**config.mk**
```make
export PLATFORM = asap7
export DESIGN_NAME = dm_dmi_responder_flat
export DESIGN_NICKNAME = d
export VERILOG_FILES = /design/src/rtl/dm_dmi_responder_if.sv /design/src/rtl/dm_dmi_responder.sv /design/src/flat_wrapper.sv
export SDC_FILE = /design/constraint.sdc
export NUM_CORES = 1
export LEC_CHECK = 0
export ABC_AREA = 0
export BUFFER_PORTS_ARGS = -buffer_cell BUFx4_ASAP7_75t_R
export CORE_ASPECT_RATIO = 1.5
export CORE_MARGIN = 0.75
export CORE_UTILIZATION = 57
export CORNER = WC
export CTS_CLUSTER_SIZE = 10
export DETAILED_ROUTE_END_ITERATION = 8
export PLACE_DENSITY = 0.84
export SYNTH_ARGS = -nofsm -noshare
export SYNTH_HDL_FRONTEND = slang
export SYNTH_SLANG_ARGS = --single-unit
export TNS_END_PERCENT = 1
```
**constraint.sdc**
```tcl
# times in ps, capacitances in fF
create_clock -name clk_i -period 3140 [get_ports clk_i]
set_clock_uncertainty 15 [all_clocks]
set_input_delay 628 -clock clk_i [delete_from_list [all_inputs] [get_ports clk_i]]
set_output_delay 628 -clock clk_i [all_outputs]
set_load 0.5 [all_outputs]
```
**src/rtl/dm_dmi_responder_if.sv**
```systemverilog
// DMI request/response link between the DTM side (master) and the Debug Module (slave).
// A request is taken on req_valid & req_ready; a response is taken on resp_valid & resp_ready.
interface dm_dmi_responder_if;
  logic [6:0]  req_addr;
  logic [1:0]  req_op;
  logic [31:0] req_data;
  logic        req_valid;
  logic        req_ready;
  logic [31:0] resp_data;
  logic [1:0]  resp_resp;
  logic        resp_valid;
  logic        resp_ready;

  modport master (
    output req_addr, req_op, req_data, req_valid, resp_ready,
    input  req_ready, resp_data, resp_resp, resp_valid
  );

  modport slave (
    input  req_addr, req_op, req_data, req_valid, resp_ready,
    output req_ready, resp_data, resp_resp, resp_valid
  );
endinterface

```
**src/rtl/dm_dmi_responder.sv**
```systemverilog
// Debug-Module DMI target: decodes DMI requests into a DM register subset and drives run control.
// Optional macro DM_DMI_BUSY_RESP_EN: accesses blocked by a busy command engine answer DTM_BUSY.
module dm_dmi_responder #(
  parameter int NrData      = 2,
  parameter int ProgBufSize = 8
) (
  input  logic                                            clk_i,
  input  logic                                            rst_i,
  dm_dmi_responder_if.slave                               dmi,
  input  logic                                            hart_halted_i,
  input  logic                                            cmd_busy_i,
  output logic                                            cmd_valid_o,
  output logic [31:0]                                     cmd_o,
  output logic [32*NrData-1:0]                            data_o,
  input  logic [NrData-1:0]                               data_we_i,
  input  logic [32*NrData-1:0]                            data_i,
  output logic [32*(ProgBufSize > 0 ? ProgBufSize : 1)-1:0] progbuf_o,
  output logic                                            haltreq_o,
  output logic                                            resumereq_o,
  output logic                                            ndmreset_o,
  output logic                                            dmactive_o
);

  localparam int PbW = (ProgBufSize > 0) ? ProgBufSize : 1;

  localparam logic [1:0] OP_READ      = 2'd1;
  localparam logic [1:0] OP_WRITE     = 2'd2;
  localparam logic [1:0] OP_RESERVED  = 2'd3;
  localparam logic [1:0] RESP_SUCCESS = 2'd0;
  localparam logic [1:0] RESP_DTM_ERR = 2'd2;
`ifdef DM_DMI_BUSY_RESP_EN
  localparam logic [1:0] RESP_DTM_BUSY = 2'd3;
`endif

  localparam logic [6:0] ADDR_DMCONTROL  = 7'h10;
  localparam logic [6:0] ADDR_DMSTATUS   = 7'h11;
  localparam logic [6:0] ADDR_ABSTRACTCS = 7'h16;
  localparam logic [6:0] ADDR_COMMAND    = 7'h17;

  typedef enum logic {ST_IDLE, ST_RESPOND} state_e;

  state_e                    state_reg, state_next;
  logic [31:0]               resp_data_reg, resp_data_next;
  logic [1:0]                resp_code_reg, resp_code_next;
  logic [NrData-1:0][31:0]   data_reg, data_next;
  logic [PbW-1:0][31:0]      pb_reg, pb_next;
  logic [31:0]               cmd_reg, cmd_next;
  logic                      cmd_valid_reg, cmd_valid_next;
  logic [2:0]                cmderr_reg, cmderr_next;
  logic                      haltreq_reg, haltreq_next;
  logic                      resumereq_reg, resumereq_next;
  logic                      ndmreset_reg, ndmreset_next;
  logic                      dmactive_reg, dmactive_next;

  logic        req_fire;
  logic        is_rd;
  logic        is_wr;
  logic        hit_data;
  logic        hit_pb;
  logic        blocked;
  logic        wr_en;
  logic [31:0] rdata;

  // Address decode and read mux, evaluated on the request currently presented.
  always_comb begin
    hit_data = 1'b0;
    hit_pb   = 1'b0;
    rdata    = '0;
    for (int i = 0; i < NrData; i++) begin
      if (dmi.req_addr == 7'(4 + i)) begin
        hit_data = 1'b1;
        rdata    = data_reg[i];
      end
    end
    for (int i = 0; i < ProgBufSize; i++) begin
      if (dmi.req_addr == 7'(32 + i)) begin
        hit_pb = 1'b1;
        rdata  = pb_reg[i];
      end
    end
    case (dmi.req_addr)
      ADDR_DMCONTROL:  rdata = {haltreq_reg, 29'b0, ndmreset_reg, dmactive_reg};
      ADDR_DMSTATUS:   rdata = {20'b0, ~hart_halted_i, ~hart_halted_i, hart_halted_i,
                                hart_halted_i, 1'b1, 3'b0, 4'd2};
      ADDR_ABSTRACTCS: rdata = {3'b0, 5'(ProgBufSize), 11'b0, cmd_busy_i, 1'b0,
                                cmderr_reg, 4'b0, 4'(NrData)};
      default:         ;
    endcase
    is_rd    = (dmi.req_op == OP_READ);
    is_wr    = (dmi.req_op == OP_WRITE);
    req_fire = (state_reg == ST_IDLE) && dmi.req_valid;
    // Data words are off limits to the debugger while the engine owns them.
    blocked  = cmd_busy_i && ((hit_data && (is_rd || is_wr)) ||
                              (is_wr && (hit_pb || dmi.req_addr == ADDR_COMMAND)));
    wr_en    = req_fire && is_wr && !blocked && dmactive_reg;
  end

  always_comb begin
    state_next     = state_reg;
    resp_data_next = resp_data_reg;
    resp_code_next = resp_code_reg;
    case (state_reg)
      ST_IDLE: begin
        if (dmi.req_valid) begin
          state_next     = ST_RESPOND;
          resp_data_next = '0;
          resp_code_next = RESP_SUCCESS;
          if (dmi.req_op == OP_RESERVED) begin
            resp_code_next = RESP_DTM_ERR;
          end else if (blocked) begin
`ifdef DM_DMI_BUSY_RESP_EN
            resp_code_next = RESP_DTM_BUSY;
`endif
          end else if (is_rd) begin
            resp_data_next = rdata;
          end
        end
      end
      ST_RESPOND: begin
        if (dmi.resp_ready) begin
          state_next = ST_IDLE;
        end
      end
      default: state_next = ST_IDLE;
    endcase
  end

  always_comb begin
    data_next      = data_reg;
    pb_next        = pb_reg;
    cmd_next       = cmd_reg;
    cmd_valid_next = 1'b0;
    cmderr_next    = cmderr_reg;
    haltreq_next   = haltreq_reg;
    resumereq_next = 1'b0;
    ndmreset_next  = ndmreset_reg;
    dmactive_next  = dmactive_reg;
    if (!dmactive_reg) begin
      // Inactive DM: everything but dmactive is held at zero.
      data_next     = '0;
      pb_next       = '0;
      cmd_next      = '0;
      cmderr_next   = '0;
      haltreq_next  = 1'b0;
      ndmreset_next = 1'b0;
      if (req_fire && is_wr && dmi.req_addr == ADDR_DMCONTROL) begin
        dmactive_next = dmi.req_data[0];
      end
    end else begin
`ifndef DM_DMI_BUSY_RESP_EN
      if (req_fire && blocked && cmderr_reg == 3'd0) begin
        cmderr_next = 3'd1;
      end
`endif
      if (wr_en) begin
        case (dmi.req_addr)
          ADDR_DMCONTROL: begin
            dmactive_next  = dmi.req_data[0];
            haltreq_next   = dmi.req_data[31] & dmi.req_data[0];
            ndmreset_next  = dmi.req_data[1] & dmi.req_data[0];
            resumereq_next = dmi.req_data[30] & ~dmi.req_data[31] & dmi.req_data[0];
          end
          ADDR_ABSTRACTCS: cmderr_next = cmderr_reg & ~dmi.req_data[10:8];
          ADDR_COMMAND: begin
            if (cmderr_reg == 3'd0) begin
              cmd_next       = dmi.req_data;
              cmd_valid_next = 1'b1;
            end
          end
          default: ;
        endcase
        for (int i = 0; i < NrData; i++) begin
          if (dmi.req_addr == 7'(4 + i)) data_next[i] = dmi.req_data;
        end
        for (int i = 0; i < ProgBufSize; i++) begin
          if (dmi.req_addr == 7'(32 + i)) pb_next[i] = dmi.req_data;
        end
      end
      // Engine write-back comes last so it wins over a same-cycle DMI write.
      for (int i = 0; i < NrData; i++) begin
        if (data_we_i[i]) data_next[i] = data_i[32*i +: 32];
      end
    end
  end

  always_ff @(posedge clk_i or posedge rst_i) begin
    if (rst_i) begin
      state_reg     <= ST_IDLE;
      resp_data_reg <= '0;
      resp_code_reg <= '0;
      data_reg      <= '0;
      pb_reg        <= '0;
      cmd_reg       <= '0;
      cmd_valid_reg <= 1'b0;
      cmderr_reg    <= '0;
      haltreq_reg   <= 1'b0;
      resumereq_reg <= 1'b0;
      ndmreset_reg  <= 1'b0;
      dmactive_reg  <= 1'b0;
    end else begin
      state_reg     <= state_next;
      resp_data_reg <= resp_data_next;
      resp_code_reg <= resp_code_next;
      data_reg      <= data_next;
      pb_reg        <= pb_next;
      cmd_reg       <= cmd_next;
      cmd_valid_reg <= cmd_valid_next;
      cmderr_reg    <= cmderr_next;
      haltreq_reg   <= haltreq_next;
      resumereq_reg <= resumereq_next;
      ndmreset_reg  <= ndmreset_next;
      dmactive_reg  <= dmactive_next;
    end
  end

  assign dmi.req_ready  = (state_reg == ST_IDLE);
  assign dmi.resp_valid = (state_reg == ST_RESPOND);
  assign dmi.resp_data  = resp_data_reg;
  assign dmi.resp_resp  = resp_code_reg;
  assign cmd_valid_o    = cmd_valid_reg;
  assign cmd_o          = cmd_reg;
  assign data_o         = data_reg;
  assign progbuf_o      = pb_reg;
  assign haltreq_o      = haltreq_reg;
  assign resumereq_o    = resumereq_reg;
  assign ndmreset_o     = ndmreset_reg;
  assign dmactive_o     = dmactive_reg;

endmodule

```
**src/flat_wrapper.sv**
```systemverilog
// flat-port wrapper written by rule: the top's interface ports become plain ports
module dm_dmi_responder_flat 
#(
  parameter int NrData      = 2,
  parameter int ProgBufSize = 8
)
  (clk_i, rst_i, hart_halted_i, cmd_busy_i, cmd_valid_o, cmd_o, data_o, data_we_i, data_i, progbuf_o, haltreq_o, resumereq_o, ndmreset_o, dmactive_o, dmi_req_addr, dmi_req_op, dmi_req_data, dmi_req_valid, dmi_resp_ready, dmi_req_ready, dmi_resp_data, dmi_resp_resp, dmi_resp_valid);
  dm_dmi_responder_if dmi_i ();
  input  logic clk_i;
  input  logic rst_i;
  input  logic hart_halted_i;
  input  logic cmd_busy_i;
  output logic cmd_valid_o;
  output logic [31:0] cmd_o;
  output logic [32*NrData-1:0] data_o;
  input  logic [NrData-1:0] data_we_i;
  input  logic [32*NrData-1:0] data_i;
  output logic [32*(ProgBufSize > 0 ? ProgBufSize : 1)-1:0] progbuf_o;
  output logic haltreq_o;
  output logic resumereq_o;
  output logic ndmreset_o;
  output logic dmactive_o;
  input wire logic [$bits(dmi_i.req_addr)-1:0] dmi_req_addr;
  input wire logic [$bits(dmi_i.req_op)-1:0] dmi_req_op;
  input wire logic [$bits(dmi_i.req_data)-1:0] dmi_req_data;
  input wire logic [$bits(dmi_i.req_valid)-1:0] dmi_req_valid;
  input wire logic [$bits(dmi_i.resp_ready)-1:0] dmi_resp_ready;
  output wire logic [$bits(dmi_i.req_ready)-1:0] dmi_req_ready;
  output wire logic [$bits(dmi_i.resp_data)-1:0] dmi_resp_data;
  output wire logic [$bits(dmi_i.resp_resp)-1:0] dmi_resp_resp;
  output wire logic [$bits(dmi_i.resp_valid)-1:0] dmi_resp_valid;
  assign dmi_i.req_addr = dmi_req_addr;
  assign dmi_i.req_op = dmi_req_op;
  assign dmi_i.req_data = dmi_req_data;
  assign dmi_i.req_valid = dmi_req_valid;
  assign dmi_i.resp_ready = dmi_resp_ready;
  assign dmi_req_ready = dmi_i.req_ready;
  assign dmi_resp_data = dmi_i.resp_data;
  assign dmi_resp_resp = dmi_i.resp_resp;
  assign dmi_resp_valid = dmi_i.resp_valid;
  dm_dmi_responder #(.NrData(NrData), .ProgBufSize(ProgBufSize)) u_core (.clk_i(clk_i), .rst_i(rst_i), .dmi(dmi_i), .hart_halted_i(hart_halted_i), .cmd_busy_i(cmd_busy_i), .cmd_valid_o(cmd_valid_o), .cmd_o(cmd_o), .data_o(data_o), .data_we_i(data_we_i), .data_i(data_i), .progbuf_o(progbuf_o), .haltreq_o(haltreq_o), .resumereq_o(resumereq_o), .ndmreset_o(ndmreset_o), .dmactive_o(dmactive_o));
endmodule
```
# --- Word level (Yosys, flattened, before mapping) ---
# Cells that the tools add are included.
word_totals:
  reg_bits: 395
  latchBits: 0
  mem_bits_rw: 0
  romBits: 0
  inputBits: 113
  output_inout_bits: 393
  wordCells: 159
  memories: 0
op_classes:
  n_addsub: 0
  n_mul: 0
  div: 0
  n_lt_le_gt_ge: 0
  eq_ne: 33
  shifts: 0
  n_mux: 69
  bitwise_logic: 9
  n_reduce_logical: 28
ops:
  columns: ["op", "n"]
  rows:
  - ["2-to-1 mux 32 bit", 29]
  - ["2-to-1 mux 256 bit", 2]
  - ["2-to-1 mux 64 bit", 2]
  - ["one-hot mux 32 bit (3 select lines)", 1]
  - ["equality test 7 x 6 -> 1 bit (second input constant)", 8]
  - ["2-to-1 mux 1 bit", 29]
  - ["equality test 7 x 5 -> 1 bit (second input constant)", 4]
  - ["!= test 2 bit (second input constant)", 12]
  - ["AND reduction 2 bit", 12]
  - ["equality test 7 x 3 -> 1 bit (second input constant)", 2]
  - ["2-to-1 mux 3 bit", 4]
  - ["!= test 3 bit (second input constant)", 4]
  - ["logical AND 1 bit", 10]
  - ["bitwise AND 1 bit", 4]
  - ["equality test 2 bit (second input constant)", 2]
  - ["bitwise AND 3 bit", 1]
  - ["zero test 3 bit", 1]
  - ["logical OR 1 bit", 3]
  - ["NOT 1 bit", 3]
  - ["NOT 3 bit", 1]
  - ["AND reduction 3 bit", 1]
  - ["equality test 2 x 1 -> 1 bit (second input constant)", 1]
  - ["2-to-1 mux 2 bit", 1]
  - ["one-hot mux 1 bit (2 select lines)", 1]
  - ["zero test 1 bit", 1]

# --- Depth between registers and ports, before layout ---
# Gate-level depths: netlist (run 1).
depth:
  depth_word: 19
  ltp_mapped: 11
  mapped_depth_nobuf: 6

# --- Least setup slack after synthesis (run 1) ---
# No wires, ideal clock.
synth_path:
  path_type: "input-to-reg"
  start: "in dmi_req_addr[3]"
  end: "reg u_core.pb_reg, in the netlist u_core.progbuf_o[171]"
  t_arrival_ps: 1007.5
  setup_slack_ps: 2084.5
  cell_stages: 11
  path_buffers: 5
  path_cell_list: "BUFx6f INVx2 AND5x2 OA21x2 BUFx4f OR4x1 BUFx6f BUFx12f NAND2x1 OA211x2 BUFx3"
synth_between:
  elab_chain_len: 18
synth_lines:
  columns: ["element", "line_no", "source"]
  rows:
  - ["start, declared", "flat_wrapper.sv:23", "input wire logic [$bits(dmi_i.req_addr)-1:0] dmi_req_addr;"]
  - ["equality test 7 x 6 -> 1 bit", "dm_dmi_responder.sv:76", "if (dmi.req_addr == 7'(32 + i)) begin"]
  - ["2-to-1 mux 1 bit (8 in series)", "dm_dmi_responder.sv:76", null]
  - ["logical OR 1 bit", "dm_dmi_responder.sv:94", "(is_wr && (hit_pb || dmi.req_addr == ADDR_COMMAND)));"]
  - ["logical AND 1 bit", "dm_dmi_responder.sv:94", null]
  - ["logical OR 1 bit", "dm_dmi_responder.sv:93", "blocked = cmd_busy_i && ((hit_data && (is_rd || is_wr)) ||"]
  - ["logical AND 1 bit", "dm_dmi_responder.sv:93", null]
  - ["zero test 1 bit", "dm_dmi_responder.sv:95", "wr_en = req_fire && is_wr && !blocked && dmactive_reg;"]
  - ["logical AND 1 bit (2 in series)", "dm_dmi_responder.sv:95", null]
  - ["!= test 2 bit (no source line)", null, null]
  - ["AND reduction 2 bit (no source line) (*)", null, null]
  - ["end signal, assigned", "dm_dmi_responder.sv:205", "pb_reg <= pb_next;"]
  - ["end, declared", "dm_dmi_responder.sv:46", "logic [PbW-1:0][31:0] pb_reg, pb_next;"]
# Mark *: on every way between the ends. The rest lies on a longest branch, timed or not.
# A chain may end at the register's enable or synchronous reset.

# --- Worst setup path after layout (run 1) ---
layout_path:
  start: "in dmi_req_addr[0]"
  end: "reg u_core.pb_reg, in the netlist u_core.progbuf_o[183]"
# Same word-level chain as after synthesis.

==> flow_summary.toml, run 1 <==
[floorplan]
rows = 111
start_util_pct = 57.5
die_w_um = 21.6
die-height_um = 31.6
design.die.area_um2 = 683
core_um2 = 600
io-pin-count = 506

[clock_network]
post_cts_resized = 0
numCtsBuffers = 45
tritoncts = "built"
clock_sinks = 394
cts.path.max_buffers = 3
cts_setup_buffers = 0
clk_latency_ps = 137
hold_buffers = 0
cts_max_level = 2
cts_root_buf = "BUFx8"
clk_pin_slew_ps = 16

[global_routing]
grt_util_all_layers_pct = 17.4
grt_max_degree = 127
grt_pass1_vias = 24100
grt_overflow = 0
grt_pass1_wl_um = 14700

[setup_path]
cpMostUsedCell = "OR4x1"
crit_chain = "BUFx4 > INVx4 > OR4x1 > BUFx2 > OR4x1 > BUFx5 > NAND2x1 > OA211x2"
start_kind = "input port"
cp_top_family = "buffers and inverters"
crit_arrival_ps = 1345
cp.buffers_inverters = 4
crit_slowest_cell = "INVx4"
critPathCaptureType = "register"
required_ps = 3219
cpPeakStageDelay_ps = 121
critical_path_class = "input port to register"
crit_fanout = 59

[cells_and_area]
drive_above_1_share_pct = 35.0
nNetsFinal = 3295
nFillCells = 3174
fin_cells = 3406
antennaDiodeCount = 0
ff_latch_area_um2 = 149
multi_input_area_um2 = 141
syn2layout_area_growth_pct = 16.8
largest_reg_flops = 256

[synthesis]
yosysMostFrequentCell = "INVx1"
synth-xor-area-share_pct = 0.0465
ys_types = 39
synth.top_cell.area_share_pct = 43.3
ys_warn_count = 1
synth_compound_area_share_pct = 24.0
synth_seq_cells = 394
yosys-top-cells-area = "DFFASRHQNx1 43%, NAND2x1 8.5%, OA211x2 8.3%"
synth_comb_area_leader = "compound AO/OA/AOI/OAI gates"
ys_dominant_reg_cell = "DFFASRHQNx1"
avgSynthCellArea_um2 = 0.132
syn_inst = 2612
synth_async_sr_flop_share_pct = 100
yosysTopAreaCell = "DFFASRHQNx1"
synthAdderAreaFrac_pct = 0
synth.top_cells.by_count = "436 x INVx1, 394 x DFFASRHQNx1, 334 x NAND2x1"
synthSimpleGateAreaFrac_pct = 16.8
syn_area_um2 = 345
ys_seq_area_share_pct = 43.3

[pwr]
powerDensity_nw_per_um2 = 529
power_mw = 0.213
ir_worst_vdd_v = 0.000433
p_leak_nw = 5600

[timing]
hold_violations = 0
final.period_utilization_pct = 40.3
setup_viol = 0
worst_pin_slew_ps = 284
maxClockFrequency_mhz = 790
rsz0062_at_grt = "false"
slew_headroom_pct = 11.2
final-max-slew-violation-count = 0
finalWorstSetupSlack_ps = 1874
whs_ps = 66.7
fin_crit_ps = 1266
final.setup.tns_ps = 0

[placement]
dp_cells = 3357
gp_congestion = 0.624
pre_cts_ws_ps = 1771
hpwl_um = 7460
port_buffers = 504

[min_path]
min_path_type = "register to register"

[run_status]
status = "finished clean"

[detailed_routing]
wl_per_cell_um = 2.98
drtIter0Drc = 711
viasPerCell = 8.04
drc = 0
drt-pass1-iter-count = 4
num_vias = 27400
postRouteAntennaNets = 0
wirelength_um = 10100

[flow_run]
max_cap_viol_count = 0
## cells in the final DEF, fill, tap and decap left out, types with 2 or more instances in the layout
master,synthesis,layout
AND2x2,43,43
AND3x1,9,9
AND4x1,10,10
AND5x1,2,2
AND5x2,2,2
AO21x1,47,47
AO221x1,16,16
AO22x1,11,11
AO32x1,22,22
AOI211x1,3,3
AOI21x1,10,10
AOI221x1,2,2
AOI22x1,2,2
BUFx16f,0,42
BUFx2,246,23
BUFx3,130,4
BUFx4,1,504
BUFx5,0,11
BUFx8,0,5
DFFASRHQNx1,394,394
INVx1,436,433
INVx2,3,3
INVx4,0,3
NAND2x1,334,334
NAND2x2,2,2
NOR2x1,53,53
OA211x2,245,245
OA21x2,171,171
OA222x2,11,11
OA22x2,26,26
OA31x2,2,2
OAI21x1,106,106
OAI22x1,38,38
OR2x2,11,11
OR3x1,160,160
OR4x1,24,24
TIEHIx1,1,394
## report_power, final
group	total, mW	switching, mW	internal (mW)
clock	0.123	0.0467	0.0762
combinational	0.0254	0.0140	0.00682
sequential	0.0645	0.000183	0.0636
total	0.213	0.0609	0.147
## per-stage QoR
step / util [%] / instance area (um2)
3_3_place_gp: 64.7 / 389
3_5_place_dp: 64.7 / 389
4_1_cts: 67.1 / 403
6_report: 67.1 / 403
5_1_grt: 67.1 / 403
2_1_floorplan: - / 362
## cell families (layout without fill, tap and decap cells)
| logic type | Yosys count | count (layout) |
|---|---|---|
| buffers and inverters | 852 | 1031 |
| XOR/XNOR | 1 | 1 |
| flip-flops | 394 | 394 |
| AO/OA/AOI/OAI | 712 | 712 |
| other | 2 | 395 |
| AND/OR/NAND/NOR | 651 | 651 |
## final timing paths
kind,to,slack [ps],from,cells after the start
min in group asynchronous,u_core.data_o[22]$_DFFE_PP0P_,521,rst_i,2
hold / removal,u_core.data_o[47]$_DFFE_PP0P_,67,u_core.data_o[47]$_DFFE_PP0P_,1
max in group asynchronous,u_core.progbuf_o[94]$_DFFE_PP0P_,2178,rst_i,4
setup reg to reg,u_core.progbuf_o[181]$_DFFE_PP0P_,2383,u_core.dmi.resp_valid$_DFF_PP0_,7
hold reg to reg,u_core.data_o[47]$_DFFE_PP0P_,67,u_core.data_o[47]$_DFFE_PP0P_,1
setup / recovery,u_core.progbuf_o[183]$_DFFE_PP0P_,1874,dmi_req_addr[0],8
## layer usage
metal / wire length [um] / up-vias / track usage [%]
M7: 6 / - / 0.0975
M6: 7 / 2 / 0.0377
M5: 526 / 8 / 5.47
M4: 1740 / 410 / 5.15
M3: 4780 / 2910 / 33.9
M2: 3080 / 14900 / 41.7
M1: - / 9128 / -
## area by class of cell
cell class	count	area share [%]
Clock buffer	47	3.56
Timing Repair Buffer	543	13.6
Tap cell	222	1.61
Tie cell	395	4.29
Sequential cell	394	37.0
Clock inverter	2	0.0615
Multi-Input combinational cell	1364	35.0
Inverter	439	4.81
Power figures use the tool's default switching activity.
==> run 2: changes to the inputs <==
CORE_UTILIZATION = 52   (was 57)
PLACE_DENSITY = 0.8   (was 0.84)
clock period = 1160 ps   (was 3140 ps; I/O delays follow)
==> run 2 against run 1 <==
Die area increased by 9.0%. Flip-flop and latch count stayed put. Clock power rose to 2.7 times the previous value. Final cell count up 0.26%. Worst setup slack worse by 1500 ps. Total power rose to 2.7 times the previous value. Core utilization is 5.8 points lower. Largest power group unchanged.
==> flow_summary.toml, run 2 (synthesis results as in run 1) <==
[cells_and_area]
final_cell_mix = "504 x BUFx4, 433 x INVx1, 394 x DFFASRHQNx1, 394 x TIEHIx1, 334 x NAND2x1"
largest_reg_flops = 256
nNetsFinal = 3294
antennaDiodeCount = 0
nFillCells = 3393
drive_above_1_share_pct = 34.9
final_common_cell = "BUFx4"
syn2layout_area_growth_pct = 17.0

[global_routing]
grt_pass1_vias = 23900
grt_overflow = 0
grt_pass1_wl_um = 14900
grt_util_all_layers_pct = 16.3
grt_max_degree = 115

[floorplan]
io-pin-count = 506
die-height_um = 33.0
die_w_um = 22.5
core_um2 = 658
start_util_pct = 52.4
rows = 116
design.die.area_um2 = 745

[clock_network]
cts.path.max_buffers = 3
clock_sinks = 394
tritoncts = "built"
clk_latency_ps = 140
cts_setup_buffers = 0
cts_max_level = 2
cts_root_buf = "BUFx8"
numCtsBuffers = 45
hold_buffers = 0
post_cts_resized = 0
clk_pin_slew_ps = 16

[min_path]
hold_path.startpoint = "u_core.data_o[60]$_DFFE_PP0P_"
holdPathStages = 1
min_path_type = "register to register"
hold_path_end = "u_core.data_o[60]$_DFFE_PP0P_"

[setup_path]
rrSetupSlack_ps = 480
crit_arrival_ps = 902
r2r_cells = 7
r2r_end = "u_core.progbuf_o[9]$_DFFE_PP0P_"
critical_path_class = "input port to register"
critPathCaptureType = "register"
rr_startpoint = "u_core.dmi.resp_valid$_DFF_PP0_"
required_ps = 1240
crit_fanout = 22
start_kind = "input port"

[timing]
rsz0062_at_grt = "false"
fin_crit_ps = 822
final-max-slew-violation-count = 0
final.setup.tns_ps = 0
setup_viol = 0
hold_violations = 0
slew_headroom_pct = 7.02
maxClockFrequency_mhz = 1220
worst_pin_slew_ps = 298
final.period_utilization_pct = 70.8

[placement]
gp_congestion = 0.626
port_buffers = 504
hpwl_um = 7650

[detailed_routing]
drtIter0Drc = 893
postRouteAntennaNets = 0
drc = 0
wirelength_um = 10400
num_vias = 27500
drt-pass1-iter-count = 4
wl_per_cell_um = 3.04
viasPerCell = 8.04

[pwr]
ir_worst_vdd_v = 0.00104
p_leak_nw = 5610
power_mw = 0.569
powerDensity_nw_per_um2 = 1410

[flow_run]
max_cap_viol_count = 0

[run_status]
status = "finished clean"
-- run 2: cell count changes in the layout (fill, tap and decap cells not counted) --
| cell | previous run | this run |
|---|---|---|
| BUFx6f | 1 | 5 |
| BUFx3 | 4 | 1 |
| BUFx2 | 23 | 22 |
| BUFx5 | 11 | 10 |
| INVx11 | 0 | 1 |
| INVx4 | 3 | 2 |
-- run 2: worst max-delay path by stage --
stage	from	end	slack, ps
final	dmi_req_addr[1]	u_core.progbuf_o[170]$_DFFE_PP0P_	338
after global routing	dmi_req_addr[1]	u_core.progbuf_o[171]$_DFFE_PP0P_	335
after CTS	dmi_req_addr[1]	u_core.progbuf_o[173]$_DFFE_PP0P_	359
after detailed placement	dmi_req_addr[1]	u_core.progbuf_o[173]$_DFFE_PP0P_	221
after global placement	dmi_req_addr[1]	u_core.progbuf_o[169]$_DFFE_PP0P_	240
after floorplan	rst_i	u_core.cmd_o[0]$_DFFE_PP0P_	287
-- run 2: area by class of cell --
cell class / instances / area [um2] / share of cell area [%]
tap: 232 / 6.77 / 1.68
timing repair buffer: 542 / 55.0 / 13.6
sequential: 394 / 149 / 37.0
tie: 395 / 17.3 / 4.28
inverter: 439 / 19.5 / 4.83
clock buffer: 47 / 14.3 / 3.55
clock inverter: 2 / 0.248 / 0.0614
multi-input combinational: 1364 / 141 / 35.0
-- run 2: per-layer routing --
layer	wire length [um]	share of wire [%]	up-vias	track usage, %
M1	-	-	9126	-
M2	3290	32	15000	38.5
M3	4850	47	2948	31.7
M4	1700	16	396	5.33
M5	522	5.0	4	4.90
M6	9	0.087	0	0
M7	0	0	-	0
-- run 2: where the power goes --
group	internal [mW]	switching, mW
Sequential	0.172	0.000554
Clock	0.206	0.128
Combinational	0.0185	0.0380
Total	0.397	0.167
-- run 2: critical path, stage by stage --
cell and delay [ps]:
BUFx4 57, INVx2 80, AND5x2 123, AO21x1 104, OR4x1 116, BUFx2 115, OA211x2 65
-- run 2: per-stage QoR --
step                instance area (um2)  setup slack [ps]  std cells  utilization [%]  hold WS [ps]
floorplan                           362               287       3005                -          64.1
global placement                    389               240       3366             59.1          66.2
detailed placement                  389               221       3366             59.1          67.5
CTS                                 404               359       3415             61.4          67.5
global route                        404               335       3415             61.4          70.2
finish                              404               338       3415             61.4          67.7
